### src/rtl/spi_apb_sequencer_if.sv
// APB3 bus between the sequencer (master) and the CoreSPI register port (slave).
interface spi_apb_sequencer_if;
  logic [6:0] M_PADDR;
  logic       M_PSEL;
  logic       M_PENABLE;
  logic       M_PWRITE;
  logic [7:0] M_PWDATA;
  logic [7:0] M_PRDATA;
  logic       M_PREADY;
  logic       M_PSLVERR;

  modport master (
    output M_PADDR, M_PSEL, M_PENABLE, M_PWRITE, M_PWDATA,
    input  M_PRDATA, M_PREADY, M_PSLVERR
  );

  modport slave (
    input  M_PADDR, M_PSEL, M_PENABLE, M_PWRITE, M_PWDATA,
    output M_PRDATA, M_PREADY, M_PSLVERR
  );
endinterface

### src/rtl/spi_apb_sequencer.sv
// spi_apb_sequencer: APB3 master owning the CoreSPI register port, shared
// round-robin between two byte-stream requesters. Each byte is pushed to TX,
// STATUS is polled until RX is non-empty, then RX is popped.
module spi_apb_sequencer #(
  parameter logic [6:0]  ADDR_CTRL1  = 7'h00,
  parameter logic [6:0]  ADDR_RXDATA = 7'h08,
  parameter logic [6:0]  ADDR_TXDATA = 7'h0C,
  parameter logic [6:0]  ADDR_STATUS = 7'h20,
  parameter logic [6:0]  ADDR_SSEL   = 7'h24,
  parameter logic [6:0]  ADDR_TXLAST = 7'h28,
  parameter logic [7:0]  CTRL1_INIT  = 8'h03,
  parameter int unsigned RXEMPTY_BIT = 2,
  parameter logic [15:0] POLL_LIMIT  = 16'hFFFF
) (
  input  logic        PCLK,
  input  logic        PRESETN,
  input  logic [1:0]  req_valid,
  input  logic [5:0]  req_ssel,
  input  logic [15:0] req_len,
  input  logic [15:0] tx_data,
  output logic [1:0]  tx_ack,
  output logic [7:0]  rx_data,
  output logic [1:0]  rx_valid,
  output logic [1:0]  done,
  output logic [1:0]  err,
  spi_apb_sequencer_if.master apb
);

  typedef enum logic [2:0] {
    S_INIT, S_IDLE, S_SSEL, S_TX, S_POLL, S_RX, S_DESEL, S_DONE
  } state_t;

  // Every APB op walks GAP (bus idle) -> SETUP -> ACCESS; the GAP cycle keeps
  // PSEL low between consecutive ops.
  typedef enum logic [1:0] {PH_GAP, PH_SETUP, PH_ACCESS} phase_t;

  // Per-requester views of the packed request buses.
  logic [1:0][2:0] ssel_a;
  logic [1:0][7:0] len_a;
  logic [1:0][7:0] txd_a;
  assign ssel_a = req_ssel;
  assign len_a  = req_len;
  assign txd_a  = tx_data;

  state_t      state_q, state_d;
  phase_t      phase_q, phase_d;
  logic        gnt_q, gnt_d;      // requester currently being served
  logic        prio_q, prio_d;    // requester favoured when both ask
  logic [2:0]  ssel_q, ssel_d;
  logic [7:0]  cnt_q, cnt_d;      // bytes still to transfer
  logic [15:0] poll_q, poll_d;    // consecutive STATUS reads with RX empty
  logic        err_q, err_d;
  logic [7:0]  rxd_q, rxd_d;
  logic [1:0]  rxv_q, rxv_d;

  logic        op_st, xfer, slverr, g;
  logic [1:0]  gnt_oh;
  logic [15:0] poll_inc;

  assign op_st  = (state_q == S_INIT) || (state_q == S_SSEL) || (state_q == S_TX) ||
                  (state_q == S_POLL) || (state_q == S_RX)   || (state_q == S_DESEL);
  assign xfer   = op_st && (phase_q == PH_ACCESS) && apb.M_PREADY;
  assign slverr = xfer && apb.M_PSLVERR;
  assign gnt_oh = gnt_q ? 2'b10 : 2'b01;
  assign poll_inc = (poll_q == 16'hFFFF) ? poll_q : poll_q + 16'd1;
  assign g = (req_valid == 2'b11) ? prio_q : req_valid[1];

  // State and datapath registers; reset aborts any APB op in flight.
  always_ff @(posedge PCLK or negedge PRESETN) begin
    if (!PRESETN) begin
      state_q <= S_INIT;
      phase_q <= PH_GAP;
      gnt_q   <= 1'b0;
      prio_q  <= 1'b0;
      ssel_q  <= '0;
      cnt_q   <= '0;
      poll_q  <= '0;
      err_q   <= 1'b0;
      rxd_q   <= '0;
      rxv_q   <= '0;
    end else begin
      state_q <= state_d;
      phase_q <= phase_d;
      gnt_q   <= gnt_d;
      prio_q  <= prio_d;
      ssel_q  <= ssel_d;
      cnt_q   <= cnt_d;
      poll_q  <= poll_d;
      err_q   <= err_d;
      rxd_q   <= rxd_d;
      rxv_q   <= rxv_d;
    end
  end

  // Next-state: APB phase sequencing plus per-op completion decisions.
  always_comb begin
    state_d = state_q;
    phase_d = phase_q;
    gnt_d   = gnt_q;
    prio_d  = prio_q;
    ssel_d  = ssel_q;
    cnt_d   = cnt_q;
    poll_d  = poll_q;
    err_d   = err_q;
    rxd_d   = rxd_q;
    rxv_d   = '0;
    tx_ack  = '0;
    if (op_st) begin
      case (phase_q)
        PH_GAP:   phase_d = PH_SETUP;
        PH_SETUP: phase_d = PH_ACCESS;
        default:  if (apb.M_PREADY) phase_d = PH_GAP;
      endcase
    end
    case (state_q)
      S_INIT: if (xfer) state_d = S_IDLE;
      S_IDLE: begin
        if (|req_valid) begin
          gnt_d   = g;
          ssel_d  = ssel_a[g];
          cnt_d   = len_a[g];
          err_d   = (len_a[g] == 8'd0);
          state_d = (len_a[g] == 8'd0) ? S_DONE : S_SSEL;
          phase_d = PH_GAP;
        end
      end
      S_SSEL: if (xfer) begin
        if (slverr) begin err_d = 1'b1; state_d = S_DESEL; end
        else state_d = S_TX;
      end
      S_TX: if (xfer) begin
        if (slverr) begin err_d = 1'b1; state_d = S_DESEL; end
        else begin
          tx_ack  = gnt_oh;
          poll_d  = '0;
          state_d = S_POLL;
        end
      end
      S_POLL: if (xfer) begin
        if (slverr) begin err_d = 1'b1; state_d = S_DESEL; end
        else if (!apb.M_PRDATA[RXEMPTY_BIT]) state_d = S_RX;
        else begin
          poll_d = poll_inc;
          if (poll_inc >= POLL_LIMIT) begin err_d = 1'b1; state_d = S_DESEL; end
        end
      end
      S_RX: if (xfer) begin
        if (slverr) begin err_d = 1'b1; state_d = S_DESEL; end
        else begin
          rxv_d   = gnt_oh;
          rxd_d   = apb.M_PRDATA;
          cnt_d   = cnt_q - 8'd1;
          state_d = (cnt_q == 8'd1) ? S_DESEL : S_TX;
        end
      end
      S_DESEL: if (xfer) begin
        err_d   = err_q | apb.M_PSLVERR;
        state_d = S_DONE;
      end
      S_DONE: begin
        prio_d  = ~gnt_q;
        state_d = S_IDLE;
      end
      default: state_d = S_INIT;
    endcase
  end

  // APB drive: address/data held constant by state while the op is open.
  always_comb begin
    apb.M_PSEL    = op_st && (phase_q != PH_GAP);
    apb.M_PENABLE = op_st && (phase_q == PH_ACCESS);
    apb.M_PADDR   = '0;
    apb.M_PWRITE  = 1'b0;
    apb.M_PWDATA  = '0;
    if (op_st && (phase_q != PH_GAP)) begin
      case (state_q)
        S_INIT: begin
          apb.M_PADDR = ADDR_CTRL1; apb.M_PWRITE = 1'b1; apb.M_PWDATA = CTRL1_INIT;
        end
        S_SSEL: begin
          apb.M_PADDR = ADDR_SSEL; apb.M_PWRITE = 1'b1; apb.M_PWDATA = 8'b1 << ssel_q;
        end
        S_TX: begin
          apb.M_PADDR  = (cnt_q == 8'd1) ? ADDR_TXLAST : ADDR_TXDATA;
          apb.M_PWRITE = 1'b1;
          apb.M_PWDATA = txd_a[gnt_q];
        end
        S_POLL:  apb.M_PADDR = ADDR_STATUS;
        S_RX:    apb.M_PADDR = ADDR_RXDATA;
        S_DESEL: begin
          apb.M_PADDR = ADDR_SSEL; apb.M_PWRITE = 1'b1; apb.M_PWDATA = 8'h00;
        end
        default: apb.M_PADDR = '0;
      endcase
    end
  end

  assign rx_valid = rxv_q;
  assign rx_data  = rxd_q;
  assign done     = (state_q == S_DONE) ? gnt_oh : 2'b00;
  assign err      = done & {2{err_q}};

endmodule

### src/flat_wrapper.sv
// flat-port wrapper written by rule: the top's interface ports become plain ports
module spi_apb_sequencer_flat 
#(
  parameter logic [6:0]  ADDR_CTRL1  = 7'h00,
  parameter logic [6:0]  ADDR_RXDATA = 7'h08,
  parameter logic [6:0]  ADDR_TXDATA = 7'h0C,
  parameter logic [6:0]  ADDR_STATUS = 7'h20,
  parameter logic [6:0]  ADDR_SSEL   = 7'h24,
  parameter logic [6:0]  ADDR_TXLAST = 7'h28,
  parameter logic [7:0]  CTRL1_INIT  = 8'h03,
  parameter int unsigned RXEMPTY_BIT = 2,
  parameter logic [15:0] POLL_LIMIT  = 16'hFFFF
)
  (PCLK, PRESETN, req_valid, req_ssel, req_len, tx_data, tx_ack, rx_data, rx_valid, done, err, apb_M_PADDR, apb_M_PSEL, apb_M_PENABLE, apb_M_PWRITE, apb_M_PWDATA, apb_M_PRDATA, apb_M_PREADY, apb_M_PSLVERR);
  spi_apb_sequencer_if apb_i ();
  input  logic PCLK;
  input  logic PRESETN;
  input  logic [1:0] req_valid;
  input  logic [5:0] req_ssel;
  input  logic [15:0] req_len;
  input  logic [15:0] tx_data;
  output logic [1:0] tx_ack;
  output logic [7:0] rx_data;
  output logic [1:0] rx_valid;
  output logic [1:0] done;
  output logic [1:0] err;
  output wire logic [$bits(apb_i.M_PADDR)-1:0] apb_M_PADDR;
  output wire logic [$bits(apb_i.M_PSEL)-1:0] apb_M_PSEL;
  output wire logic [$bits(apb_i.M_PENABLE)-1:0] apb_M_PENABLE;
  output wire logic [$bits(apb_i.M_PWRITE)-1:0] apb_M_PWRITE;
  output wire logic [$bits(apb_i.M_PWDATA)-1:0] apb_M_PWDATA;
  input wire logic [$bits(apb_i.M_PRDATA)-1:0] apb_M_PRDATA;
  input wire logic [$bits(apb_i.M_PREADY)-1:0] apb_M_PREADY;
  input wire logic [$bits(apb_i.M_PSLVERR)-1:0] apb_M_PSLVERR;
  assign apb_M_PADDR = apb_i.M_PADDR;
  assign apb_M_PSEL = apb_i.M_PSEL;
  assign apb_M_PENABLE = apb_i.M_PENABLE;
  assign apb_M_PWRITE = apb_i.M_PWRITE;
  assign apb_M_PWDATA = apb_i.M_PWDATA;
  assign apb_i.M_PRDATA = apb_M_PRDATA;
  assign apb_i.M_PREADY = apb_M_PREADY;
  assign apb_i.M_PSLVERR = apb_M_PSLVERR;
  spi_apb_sequencer #(.ADDR_CTRL1(ADDR_CTRL1), .ADDR_RXDATA(ADDR_RXDATA), .ADDR_TXDATA(ADDR_TXDATA), .ADDR_STATUS(ADDR_STATUS), .ADDR_SSEL(ADDR_SSEL), .ADDR_TXLAST(ADDR_TXLAST), .CTRL1_INIT(CTRL1_INIT), .RXEMPTY_BIT(RXEMPTY_BIT), .POLL_LIMIT(POLL_LIMIT)) u_core (.PCLK(PCLK), .PRESETN(PRESETN), .req_valid(req_valid), .req_ssel(req_ssel), .req_len(req_len), .tx_data(tx_data), .tx_ack(tx_ack), .rx_data(rx_data), .rx_valid(rx_valid), .done(done), .err(err), .apb(apb_i));
endmodule
### config.mk
export PLATFORM = asap7
export DESIGN_NAME = spi_apb_sequencer_flat
export DESIGN_NICKNAME = d
export VERILOG_FILES = /design/src/rtl/spi_apb_sequencer_if.sv /design/src/rtl/spi_apb_sequencer.sv /design/src/flat_wrapper.sv
export SDC_FILE = /design/constraint.sdc
export NUM_CORES = 1
export LEC_CHECK = 0
export CAP_MARGIN = 20
export CORE_MARGIN = 1.5
export CORE_UTILIZATION = 64
export CORNER = TC
export DETAILED_ROUTE_END_ITERATION = 8
export DONT_BUFFER_PORTS = 1
export PLACE_DENSITY_LB_ADDON = 0.2
export SLEW_MARGIN = 20
export SYNTH_ARGS = -nofsm -noshare
export SYNTH_HDL_FRONTEND = slang
export SYNTH_SLANG_ARGS = --single-unit
### constraint.sdc
# times in ps, capacitances in fF
create_clock -name PCLK -period 465 [get_ports PCLK]
set_clock_uncertainty 5 [all_clocks]
set_input_delay 69.75 -clock PCLK [delete_from_list [all_inputs] [get_ports PCLK]]
set_output_delay 69.75 -clock PCLK [all_outputs]
set_load 0.5 [all_outputs]
Word-level counts from Yosys, hierarchy flattened. Index checks and enable logic that the tools add are counted.

Output and inout bits: 34. Word-level logic and storage cells: 135. Bits in registers: 45. Bits of input ports: 52.

Add/sub/neg operators: 2. Eq/ne operators: 28. Magnitude comparators: 3. Reductions and logical operators: 26. Bitwise logic cells: 4. Shift-type cells: 1. Mux-type cells: 61.

Operator list (count): two-way mux 16 bit (6); two-way mux 8 bit (8); two-way mux 3 bit (16); case mux 16 bit (2 select lines) (1); case mux 7 bit (4 select lines) (1); case mux 3 bit (8 select lines) (1); case mux 8 bit (3 select lines) (1); two-way mux 2 bit (11); != test 2 x 1 -> 1 bit (second input constant) (9); adder 16 x 1 -> 16 bit (second input constant) (1); equality test 16 bit (second input constant) (1); >= comparator 16 bit (second input constant) (1); case mux 8 bit (2 select lines) (1); AND reduction 8 bit (2); equality test 3 bit (second input constant) (4); two-way mux 1 bit (11); equality test 8 x 1 -> 1 bit (second input constant) (1); logical NOT 8 bit (1); != test 2 bit (second input constant) (4); << shifter 1 x 3 -> 8 bit (first input constant) (1); subtractor 8 x 1 -> 8 bit (second input constant) (1); two-way mux 7 bit (1); equality test 3 x 2 -> 1 bit (second input constant) (2); two-way mux 6 bit (1); 24 further kinds (38).

Longest topological paths before layout. Gate-level depths: netlist of the first run.

Word-level depth: 12. Depth in mapped cells: 10. Gate-level depth less buffers: 8.

Worst setup path after synthesis of the first run. OpenSTA, ideal clock, no wires.

Path kind: reg2reg. Start point: register u_core.poll_q[0]. End point: register u_core.err_q. Setup time: 27.9 ps. Data required time: 432.1 ps. Arrival: 326.4 ps. Setup slack: 105.7 ps. Clock period less this slack: 359.3 ps. Path buffers: 1. Cell stages (with the launch flop): 10. Cells stage by stage: DFFASRHQNx1 -> OR5x1 -> BUFx6f -> OR3x1 -> OR2x2 -> AO21x1 -> AND4x1 -> AO21x1 -> AO32x1 -> AOI22x1.

Longest elaborated chain between the ends: 5. Elaborated cells between the ends (all ways): 6. Those cells by class: add/sub: 1; order compare: 1; eq/ne: 2; mux: 1; reduce/logical: 1.

RTL lines: from (decl) (RTL line spi_apb_sequencer.sv:51) `logic [15:0] poll_q, poll_d;`; from (signal assigned) (RTL line spi_apb_sequencer.sv:88) `poll_q <= poll_d;`; adder 16 x 1 -> 16 bit or equality test 16 bit (tied branches) (RTL line spi_apb_sequencer.sv:65) `assign poll_inc = (poll_q == 16'hFFFF) ? poll_q : poll_q + 16'd1;`; two-way mux 16 bit (*) (RTL line spi_apb_sequencer.sv:65); >= comparator 16 bit (*) (RTL line spi_apb_sequencer.sv:144) `if (poll_inc >= POLL_LIMIT) begin err_d = 1'b1; state_d = S_DESEL; end`; != test 3 x 2 -> 1 bit (no source line) (*); AND reduction 8 bit (no source line) (*); to (signal assigned) (RTL line spi_apb_sequencer.sv:89) `err_q <= err_d;`; to (decl) (RTL line spi_apb_sequencer.sv:52) `logic err_q, err_d;`.

Mark *: on every way between the ends. The rest lies on a longest branch, timed or not. A chain may end at the register's enable or synchronous reset.

Final worst setup path of the first run.
Start point: register u_core.state_q[1]. End point: output apb_M_PWDATA[0].

Longest elaborated chain between the ends: 8. Elaborated cells between the ends (all ways): 14. Those cells by class: eq/ne: 5; mux: 2; reduce/logical: 7.

RTL lines: from (decl) (RTL line spi_apb_sequencer.sv:45) `state_t state_q, state_d;`; from (signal assigned) (RTL line spi_apb_sequencer.sv:82) `state_q <= state_d;`; equality test 3 x 2 -> 1 bit or logical NOT 3 bit (tied branches) (RTL line spi_apb_sequencer.sv:60, spi_apb_sequencer.sv:176); logical OR 1 bit (3 in a row) (RTL line spi_apb_sequencer.sv:60) `assign op_st = (state_q == S_INIT) || (state_q == S_SSEL) || (state_q == S_TX) ||`; logical OR 1 bit (2 in a row) (RTL line spi_apb_sequencer.sv:61) `(state_q == S_POLL) || (state_q == S_RX) || (state_q == S_DESEL);`; logical AND 1 bit (RTL line spi_apb_sequencer.sv:175) `if (op_st && (phase_q != PH_GAP)) begin`; two-way mux 8 bit (*) (RTL line spi_apb_sequencer.sv:175); to (decl) (RTL line flat_wrapper.sv:31) `output wire logic [$bits(apb_i.M_PWDATA)-1:0] apb_M_PWDATA;`.

Marks and branches as above.

==> results_dict.tcl, run 1 <==
set metrics [dict create \
    crit_path_max_fanout 9 \
    fin_crit_sh_pct 85.97 \
    grt_pass1_wl_um 1680 \
    clkTransAtPathRegs_ps 49 \
    relSlewSlack_pct 35.93 \
    worstMarginPinSlew_ps 205.0 \
    drt_iter0_markers 119 \
    drc 0 \
    io_pins 86 \
    final_area_um2 54.86 \
    switchingPower_uw 325.6 \
    dr.pass1.iters 4 \
    hp-class "input port to flop" \
    maxCapViolCount 0 \
    endpoint_kind "primary output" \
    total_power_uw 717.1 \
    cp.arrival_ps 325 \
    regToRegStartpoint "u_core.poll_q[0]$_DFFE_PN0P_" \
    hold_start "apb_M_PREADY" \
    synth_area_um2 51.00 \
    hold_slack_ps 7.767 \
    final_cell_mix "45 x AND2x2, 45 x DFFASRHQNx1, 45 x TIEHIx1, 43 x AO21x1, 38 x INVx1" \
    io_buffer_count 0 \
    dp_hpwl_um 827.9 \
    fmax_mhz 2502 \
    start_util_pct 66.25 \
    startpoint "u_core.state_q[1]$_DFFE_PN0P_" \
    synth-seq-cells 45 \
    wl_per_cell_um 2.069 \
    grtUsageTotal_pct 9.049 \
    finalHoldViolCount 0 \
    finalSetupViolCount 0 \
    cp.required_ps 390 \
    peakVddDrop_mv 4.154 \
    antenna_cells 0 \
    ys_seq_area_share_pct 33.45 \
    critPathKind "flop to primary output" \
    finish.utilization_pct 71.27 \
    final_nets 506 \
    cts_root_buf "BUFx2" \
    post-route-min-period_ps 399.7 \
    p_leak_uw 0.03830 \
    drive_above_1_share_pct 26.15 \
    fillCellCount 424 \
    combinationalPowerShare_pct 56.7 \
    syn2layout_area_growth_pct 7.575 \
    ant_nets 0 \
    die_h_um 11.93 \
    yosysWarnings 1 \
    via_count 3985 \
    clk_latency_ps 60 \
    core_area_um2 76.98 \
    status "completed" \
    final_max_slew_viol_count 0 \
    dieArea_um2 142.2 \
    rsz0062_at_grt "false" \
    cts_sinks 45 \
    p_int_uw 391.5 \
    clockPowerShare_pct 8.1 \
    start_kind "flop" \
    place_congestion 0.5985 \
    routed_via_density 7.678 \
    place_area_um2 53.33 \
    syn_inst 411 \
    grt_pass1_vias 3444 \
    grt-ovfl-total 0 \
    cts_tree "built" \
    cts-htree-levels 2 \
    power_per_cell_area_nw_per_um2 13070 \
    wl_um 1074 \
    clk_path_buf_depth 2 \
    rows 32 \
    cts_buffers 5 \
    swShare_pct 45.41 \
    tns_ps 0 \
    die_w_um 11.93 \
    grt_start_max_net_pins 46 \
    avgSynthCellArea_um2 0.1241 \
    netlist-cell-type-count 36 \
    seqPwrFrac_pct 35.2 \
]
[cells by family (layout without fill, tap and decap cells)]
kind of cell / count (synthesis) / in the layout / synth area share (%)
xor+xnor: 1 / 1 / 0.3145
other cells: 2 / 49 / 0.1715
simple gates: 159 / 159 / 28.36
flops: 45 / 45 / 33.45
compound gates: 139 / 139 / 30.13
buf+inv: 65 / 62 / 7.576
[per-stage QoR]
step | setup slack, ps | std cells
floorplan | 105.7 | 458
global placement | 83.33 | 502
detailed placement | 77.83 | 502
CTS | 66.66 | 514
global route | 56.73 | 519
finish | 65.25 | 519
[sequential cells by signal, indices dropped and copies added (netlist names)]
signal	flops
u_core.phase_q	2
u_core.rx_data	8
u_core.ssel_q	3
u_core.prio_q	1
u_core.rx_valid	2
u_core.poll_q	16
u_core.err_q	1
u_core.cnt_q	8
u_core.state_q	3
u_core.gnt_q	1
[power groups by stage]
| stage | logic (uW) | clock network, uW | registers [uW] |
|---|---|---|---|
| floorplan | 382 | 0 | 241 |
| global placement | 396 | 0 | 254 |
| detailed placement | 401 | 0 | 255 |
| CTS | 405 | 59.2 | 251 |
| global route | 426 | 61.7 | 256 |
| finish | 407 | 57.8 | 253 |
[critical path, stage by stage, from the launching register on]
cell,delay (ps)
DFFASRHQNx1,83
BUFx3,36
INVx1,25
AND2x2,30
AND3x1,34
AO33x2,34
OA21x2,22
[cells in the mapped netlist]
library cell / count / share of area [%]
NOR2x1: 23 / 3.9
NAND2x1: 13 / 2.2
AO32x1: 11 / 2.5
OAI21x1: 16 / 3.7
AND4x1: 6 / 1.2
AOI211x1: 4 / 1.4
OR3x1: 22 / 3.8
TIELOx1: 1 / 0.086
AO221x1: 1 / 0.29
AO33x2: 2 / 0.57
OAI22x1: 2 / 0.57
DFFASRHQNx1: 45 / 33
OA211x2: 5 / 1.1
AND2x4: 1 / 0.29
OR4x1: 11 / 2.2
AND3x1: 20 / 3.4
AO21x1: 43 / 7.4
BUFx6f: 2 / 0.57
AO22x1: 1 / 0.26
XOR2x2: 1 / 0.31
AO211x2: 1 / 0.46
AOI22x1: 6 / 1.7
BUFx4f: 1 / 0.23
OR5x1: 3 / 0.69
OR2x2: 12 / 2.1
TIEHIx1: 1 / 0.086
OA21x2: 26 / 5.2
NOR3x1: 1 / 0.31
AOI21x1: 20 / 4.6
AND5x1: 1 / 0.23
AND2x2: 45 / 7.7
INVx1: 38 / 3.3
BUFx2: 21 / 3.0
BUFx3: 3 / 0.51
OA31x2: 1 / 0.43
NOR2x2: 1 / 0.29
[area by class of cell]
class / count / area, um^2 / area share, %
clock buffer: 5 / 0.3645 / 0.6644
clock inverter: 3 / 0.5103 / 0.9301
inverter: 38 / 1.662 / 3.029
multi-input combinational: 299 / 29.99 / 54.66
sequential: 45 / 17.06 / 31.09
tap: 64 / 1.866 / 3.402
tie: 49 / 2.143 / 3.906
timing repair buffer: 16 / 1.268 / 2.312
[what timing repair did]
action | 4_1_cts | 5_1_grt
hold buffers | 4 | 5
gates resized for setup | 0 | 0
endpoints found under the hold margin | 48 | 5
setup buffers | 0 | 0
[routing by layer]
layer | routed length (um) | GRT usage [%]
M2 | 368 | 21.33
M7 | 0 | 0
M6 | 0 | 0
M5 | 54 | 2.993
M3 | 499 | 17.40
M4 | 152 | 2.504
[worst paths after layout]
kind | slack [ps] | endpoint | cells after the start
worst min register to register | 53 | u_core.poll_q[4]$_DFFE_PN0P_ | 1
worst max-delay path | 65 | apb_M_PWDATA[0] | 6
max in group asynchronous | 371 | u_core.poll_q[7]$_DFFE_PN0P_ | 1
min in group asynchronous | 35 | u_core.cnt_q[7]$_DFFE_PN0P_ | 1
worst max register to register | 70 | u_core.state_q[0]$_DFFE_PN0P_ | 9
worst min-delay path | 8 | u_core.phase_q[1]$_DFF_PN0_ | 2
No activity file was read; power rests on OpenSTA's default activity.
==> inputs of run 2 (changes only) <==
- CTS_BUF_LIST: unset -> BUFx8_ASAP7_75t_R BUFx16f_ASAP7_75t_R
==> run 2 against run 1 <==
Against the previous run:
- clock-buffer cell count unchanged
- wire length is 0.74% lower
- clock power rose by 46%
- sequential share of layout area about the same
- register-to-register slack better by 3 ps
- non-clock buffer count shrank 8
- critical endpoint is now u_core.state_q[2]$_DFFE_PN0P_
==> results_dict.tcl, run 2 (same netlist as run 1, synthesis figures left out) <==
set metrics [dict create \
    cp.arrival_ps 432 \
    final_cell_mix "45 x AND2x2, 45 x DFFASRHQNx1, 45 x TIEHIx1, 43 x AO21x1, 38 x INVx1" \
    rr_endpoint "u_core.state_q[2]$_DFFE_PN0P_" \
    grt_start_max_net_pins 46 \
    io_buffer_count 0 \
    rsz0062_at_grt "false" \
    start_util_pct 66.25 \
    hold_start "apb_M_PRDATA[0]" \
    holdPathEnd "u_core.rx_data[0]$_DFFE_PN0P_" \
    worstMarginPinSlew_ps 217.0 \
    seqPwrFrac_pct 34.0 \
    cp.required_ps 505 \
    relSlewSlack_pct 32.19 \
    place_congestion 0.5985 \
    cts_root_buf "BUFx8" \
    cts_resized 0 \
    endpoint_kind "flop" \
    grt_pass1_wl_um 1682 \
    final_area_um2 54.79 \
    via_count 3927 \
    grt-ovfl-total 0 \
    start_kind "flop" \
    largest_register "u_core.poll_q" \
    die_w_um 11.93 \
    hold_depth 1 \
    io_pins 86 \
    r2r_slack_ps 74 \
    p_int_uw 417.7 \
    dieArea_um2 142.2 \
    drt_iter0_markers 119 \
    place_area_um2 53.33 \
    peakVddDrop_mv 4.482 \
    clkTransAtPathRegs_ps 19 \
    power_per_cell_area_nw_per_um2 13600 \
    fmax_mhz 2555 \
    wl_per_cell_um 2.086 \
    regToRegStartpoint "u_core.poll_q[0]$_DFFE_PN0P_" \
    final_nets 498 \
    dp_hpwl_um 827.9 \
    finish.utilization_pct 71.17 \
    clockPowerShare_pct 11.3 \
    finalSetupViolCount 0 \
    status "completed" \
    maxCapViolCount 0 \
    hp-class "input port to flop" \
    cts_buffers 5 \
    routed_via_density 7.685 \
    tns_ps 0 \
    clk_latency_ps 49 \
    wl_um 1066 \
    dr.pass1.iters 4 \
    cts_tree "built" \
    clk_path_buf_depth 2 \
    drive_above_1_share_pct 24.83 \
    p_leak_uw 0.03861 \
    drc 0 \
    crit_path_max_fanout 17 \
    core_area_um2 76.98 \
    post-route-min-period_ps 391.4 \
    ant_nets 0 \
    combinationalPowerShare_pct 54.6 \
    antenna_cells 0 \
    critPathKind "flop to flop" \
    finalHoldViolCount 0 \
    grtUsageTotal_pct 9.049 \
    grt_pass1_vias 3455 \
    cts_sinks 45 \
    fillCellCount 426 \
    swShare_pct 43.93 \
    fin_crit_sh_pct 84.17 \
    final_max_slew_viol_count 0 \
    syn2layout_area_growth_pct 7.432 \
    cts-htree-levels 2 \
    reg2reg_depth 9 \
    switchingPower_uw 327.3 \
    largest_register_ffs 16 \
    die_h_um 11.93 \
    rows 32 \
]
-- run 2: changes by cell type in the layout (fill, tap and decap cells not counted), sizes merged --
| cell | previous run | this run |
|---|---|---|
| BUF | 21 | 13 |
-- run 2: worst max-delay path, cell delays in order, from the launching register on --
cell         delay (ps)
DFFASRHQNx1          77
OR5x1                52
BUFx3                35
OR4x1                49
OAI21x1              16
AO21x1               26
AND4x1               39
OAI21x1              27
OR3x1                38
AND2x4               20
-- run 2: cell type report --
type                    count  area (um^2)  share of cell area (%)
repair buffers              8       0.6853                   1.251
clock buffers               5       0.8748                   1.597
flip-flops and latches     45        17.06                   31.13
inverters                  38        1.662                   3.034
clock inverters             3       0.5103                  0.9313
tie cells                  49        2.143                   3.912
multi-input cells         299        29.99                   54.74
well taps                  64        1.866                   3.406
-- run 2: what timing repair did --
| item | CTS | global route |
|---|---|---|
| endpoints found under the hold margin | 45 | 0 |
| hold buffers | 1 | 0 |
| setup buffers | 0 | 0 |
-- run 2: routing by layer --
| metal | GRT usage, % | wire [um] | part of all wire, % |
|---|---|---|---|
| M6 | 0 | 0 | 0 |
| M4 | 2.590 | 147 | 14 |
| M7 | 0 | 0 | 0 |
| M3 | 17.57 | 493 | 46 |
| M5 | 2.875 | 50 | 4.7 |
| M2 | 21.15 | 374 | 35 |
-- run 2: through the flow --
step	hold WS, ps	instances	total power [uW]	worst slack [ps]
after CTS	17.96	511	742.9	76.29
after floorplan	43.59	458	623.3	105.7
after detailed placement	44.40	502	656.6	77.83
after global placement	44.47	502	650.1	83.33
final	17.90	511	745.0	73.63
after global routing	15.85	511	771.8	63.14
-- run 2: power groups by stage --
stage,combinational (uW),clock (uW),sequential (uW)
after floorplan,382,0,241
after global placement,396,0,254
after detailed placement,401,0,255
after CTS,404,85.6,253
after global routing,425,88.7,258
final,407,84.4,254
-- run 2: how the worst max path moves through the flow --
stage	start	endpoint	cells past startpoint
after CTS	u_core.poll_q[0]$_DFFE_PN0P_	u_core.state_q[2]$_DFFE_PN0P_	9
after detailed placement	u_core.poll_q[0]$_DFFE_PN0P_	u_core.err_q$_DFFE_PN0P_	9
after global placement	u_core.poll_q[0]$_DFFE_PN0P_	u_core.err_q$_DFFE_PN0P_	9
final	u_core.poll_q[0]$_DFFE_PN0P_	u_core.state_q[2]$_DFFE_PN0P_	9
after floorplan	u_core.poll_q[0]$_DFFE_PN0P_	u_core.err_q$_DFFE_PN0P_	9
after global routing	u_core.poll_q[0]$_DFFE_PN0P_	u_core.state_q[2]$_DFFE_PN0P_	9
==> inputs of run 3 (changes only) <==
- clock period: 465 -> 390 ps (I/O delays scaled with it)
==> run 3 against run 2 <==
Against the previous run:
- clock-buffer cell count is 1 higher
- power is 22% higher
- flip-flop and latch count stayed put
- largest cell class unchanged
==> results_dict.tcl, run 3 (same netlist as run 1, synthesis figures left out) <==
set metrics [dict create \
    final_cell_mix "45 x AND2x2, 45 x DFFASRHQNx1, 45 x TIEHIx1, 43 x AO21x1, 38 x INVx1" \
    rows 32 \
    finalSetupViolCount 0 \
    swShare_pct 42.87 \
    cts_setup_buffers 0 \
    drc 0 \
    grtUsageTotal_pct 9.213 \
    cp.required_ps 430 \
    cts_buffers 5 \
    cp.arrival_ps 416 \
    dieArea_um2 142.2 \
    wl_per_cell_um 2.065 \
    io_buffer_count 0 \
    seqPwrFrac_pct 31.7 \
    rsz0062_at_grt "false" \
    p_int_uw 517.7 \
    drt_iter0_markers 142 \
    core_area_um2 76.98 \
    cts-htree-levels 2 \
    endpoint_kind "flop" \
    finalHoldViolCount 0 \
    clk_path_buf_depth 2 \
    grt_pass1_vias 3542 \
    grt-ovfl-total 0 \
    ant_nets 0 \
    post-route-min-period_ps 376.2 \
    slowest_stage "OR3x1" \
    hold_buffers 1 \
    critPathTopFamily "simple AND/OR/NAND/NOR gates" \
    m2_length_um 375 \
    worstPathCellList "OR3x1, NOR2x2, AND2x2, AO21x1, AND4x1, OAI21x1, OR3x1, AND2x4" \
    cp_num_buf_inv 0 \
    switchingPower_uw 388.4 \
    clockPowerShare_pct 11.4 \
    clk_latency_ps 50 \
    grt_start_max_net_pins 46 \
    place_area_um2 54.50 \
    cts_sinks 45 \
    final_area_um2 55.78 \
    final_nets 510 \
    crit_top_cell "OR3x1" \
    start_util_pct 66.25 \
    fin_crit_sh_pct 96.46 \
    antenna_cells 0 \
    syn2layout_area_growth_pct 9.376 \
    critPathMaxStageDelay_ps 71 \
    crit_path_max_fanout 12 \
    relSlewSlack_pct 36.68 \
    critPathKind "flop to flop" \
    final_max_slew_viol_count 0 \
    largest_register_ffs 16 \
    power_per_cell_area_nw_per_um2 16240 \
    combinationalPowerShare_pct 56.9 \
    start_kind "flop" \
    grt_pass1_wl_um 1697 \
    peakVddDrop_mv 4.636 \
    maxCapViolCount 0 \
    tns_ps 0 \
    place_congestion 0.5691 \
    largest_register "u_core.poll_q" \
    io_pins 86 \
    wl_um 1080 \
    p_leak_uw 0.04087 \
    clkTransAtPathRegs_ps 19 \
    cts_resized 0 \
    dr.pass1.iters 4 \
    via_count 3980 \
    hp-class "input port to flop" \
    cts_root_buf "BUFx8" \
    die_w_um 11.93 \
    drive_above_1_share_pct 26.80 \
    wl_m3_um 509 \
    cts_tree "built" \
    die_h_um 11.93 \
    routed_via_density 7.610 \
    status "completed" \
    worstMarginPinSlew_ps 202.6 \
    wl_m4_um 136 \
    fillCellCount 444 \
    dp_hpwl_um 836.5 \
    fmax_mhz 2658 \
]
==> run 3: layout make-up <==
class / instances / area (um^2) / area share (%)
tie cells: 49 / 2.143 / 3.842
multi-input cells: 299 / 29.99 / 53.76
clock inverters: 2 / 0.1604 / 0.2875
clock buffers: 6 / 1.050 / 1.882
repair buffers: 20 / 1.852 / 3.319
flip-flops and latches: 45 / 17.06 / 30.58
well taps: 64 / 1.866 / 3.346
inverters: 38 / 1.662 / 2.980
==> run 3: worst paths after layout <==
kind / from / slack, ps / cells past startpoint / end
hold / removal: apb_M_PRDATA[3] / 7 / 1 / u_core.rx_data[3]$_DFFE_PN0P_
min in group asynchronous: PRESETN / 35 / 1 / u_core.cnt_q[5]$_DFFE_PN0P_
max in group asynchronous: PRESETN / 297 / 1 / u_core.poll_q[9]$_DFFE_PN0P_
setup / recovery: u_core.poll_q[6]$_DFFE_PN0P_ / 14 / 8 / u_core.state_q[2]$_DFFE_PN0P_
setup reg to reg: u_core.poll_q[6]$_DFFE_PN0P_ / 14 / 8 / u_core.state_q[2]$_DFFE_PN0P_
hold reg to reg: u_core.poll_q[4]$_DFFE_PN0P_ / 54 / 1 / u_core.poll_q[4]$_DFFE_PN0P_
==> run 3: power by group through the flow <==
stage	clock network (uW)	logic, uW	registers [uW]
floorplan	0	455	288
global placement	0	502	289
detailed placement	0	510	290
CTS	103	514	287
global route	109	541	292
finish	103	516	288
==> run 3: worst reg2reg max path: stages (launching register included) <==
cell,delay [ps]
DFFASRHQNx1,69
OR3x1,71
NOR2x2,39
AND2x2,38
AO21x1,25
AND4x1,39
OAI21x1,26
OR3x1,37
AND2x4,20
==> run 3: through the flow <==
stage / std cells / utilization (%) / power, uW / setup WS, ps / hold slack [ps]
6_report: 523 / 72.46 / 906.1 / 13.81 / 7.413
5_1_grt: 523 / 72.46 / 941.4 / 0.9734 / 5.794
4_1_cts: 523 / 72.46 / 904.2 / 16.81 / 7.612
3_5_place_dp: 514 / 70.80 / 800.0 / 19.39 / 33.15
3_3_place_gp: 514 / 70.80 / 790.9 / 23.73 / 33.24
2_1_floorplan: 458 / - / 743.1 / 30.74 / 32.34
==> run 3: routing by layer <==
layer / vias up / global-route usage, % / part of all wire (%)
M1: 1488 / - / -
M7: - / 0 / 0
M6: 0 / 0 / 0
M4: 53 / 2.302 / 13
M2: 2143 / 21.70 / 35
M3: 296 / 17.49 / 47
M5: 0 / 3.646 / 5.5
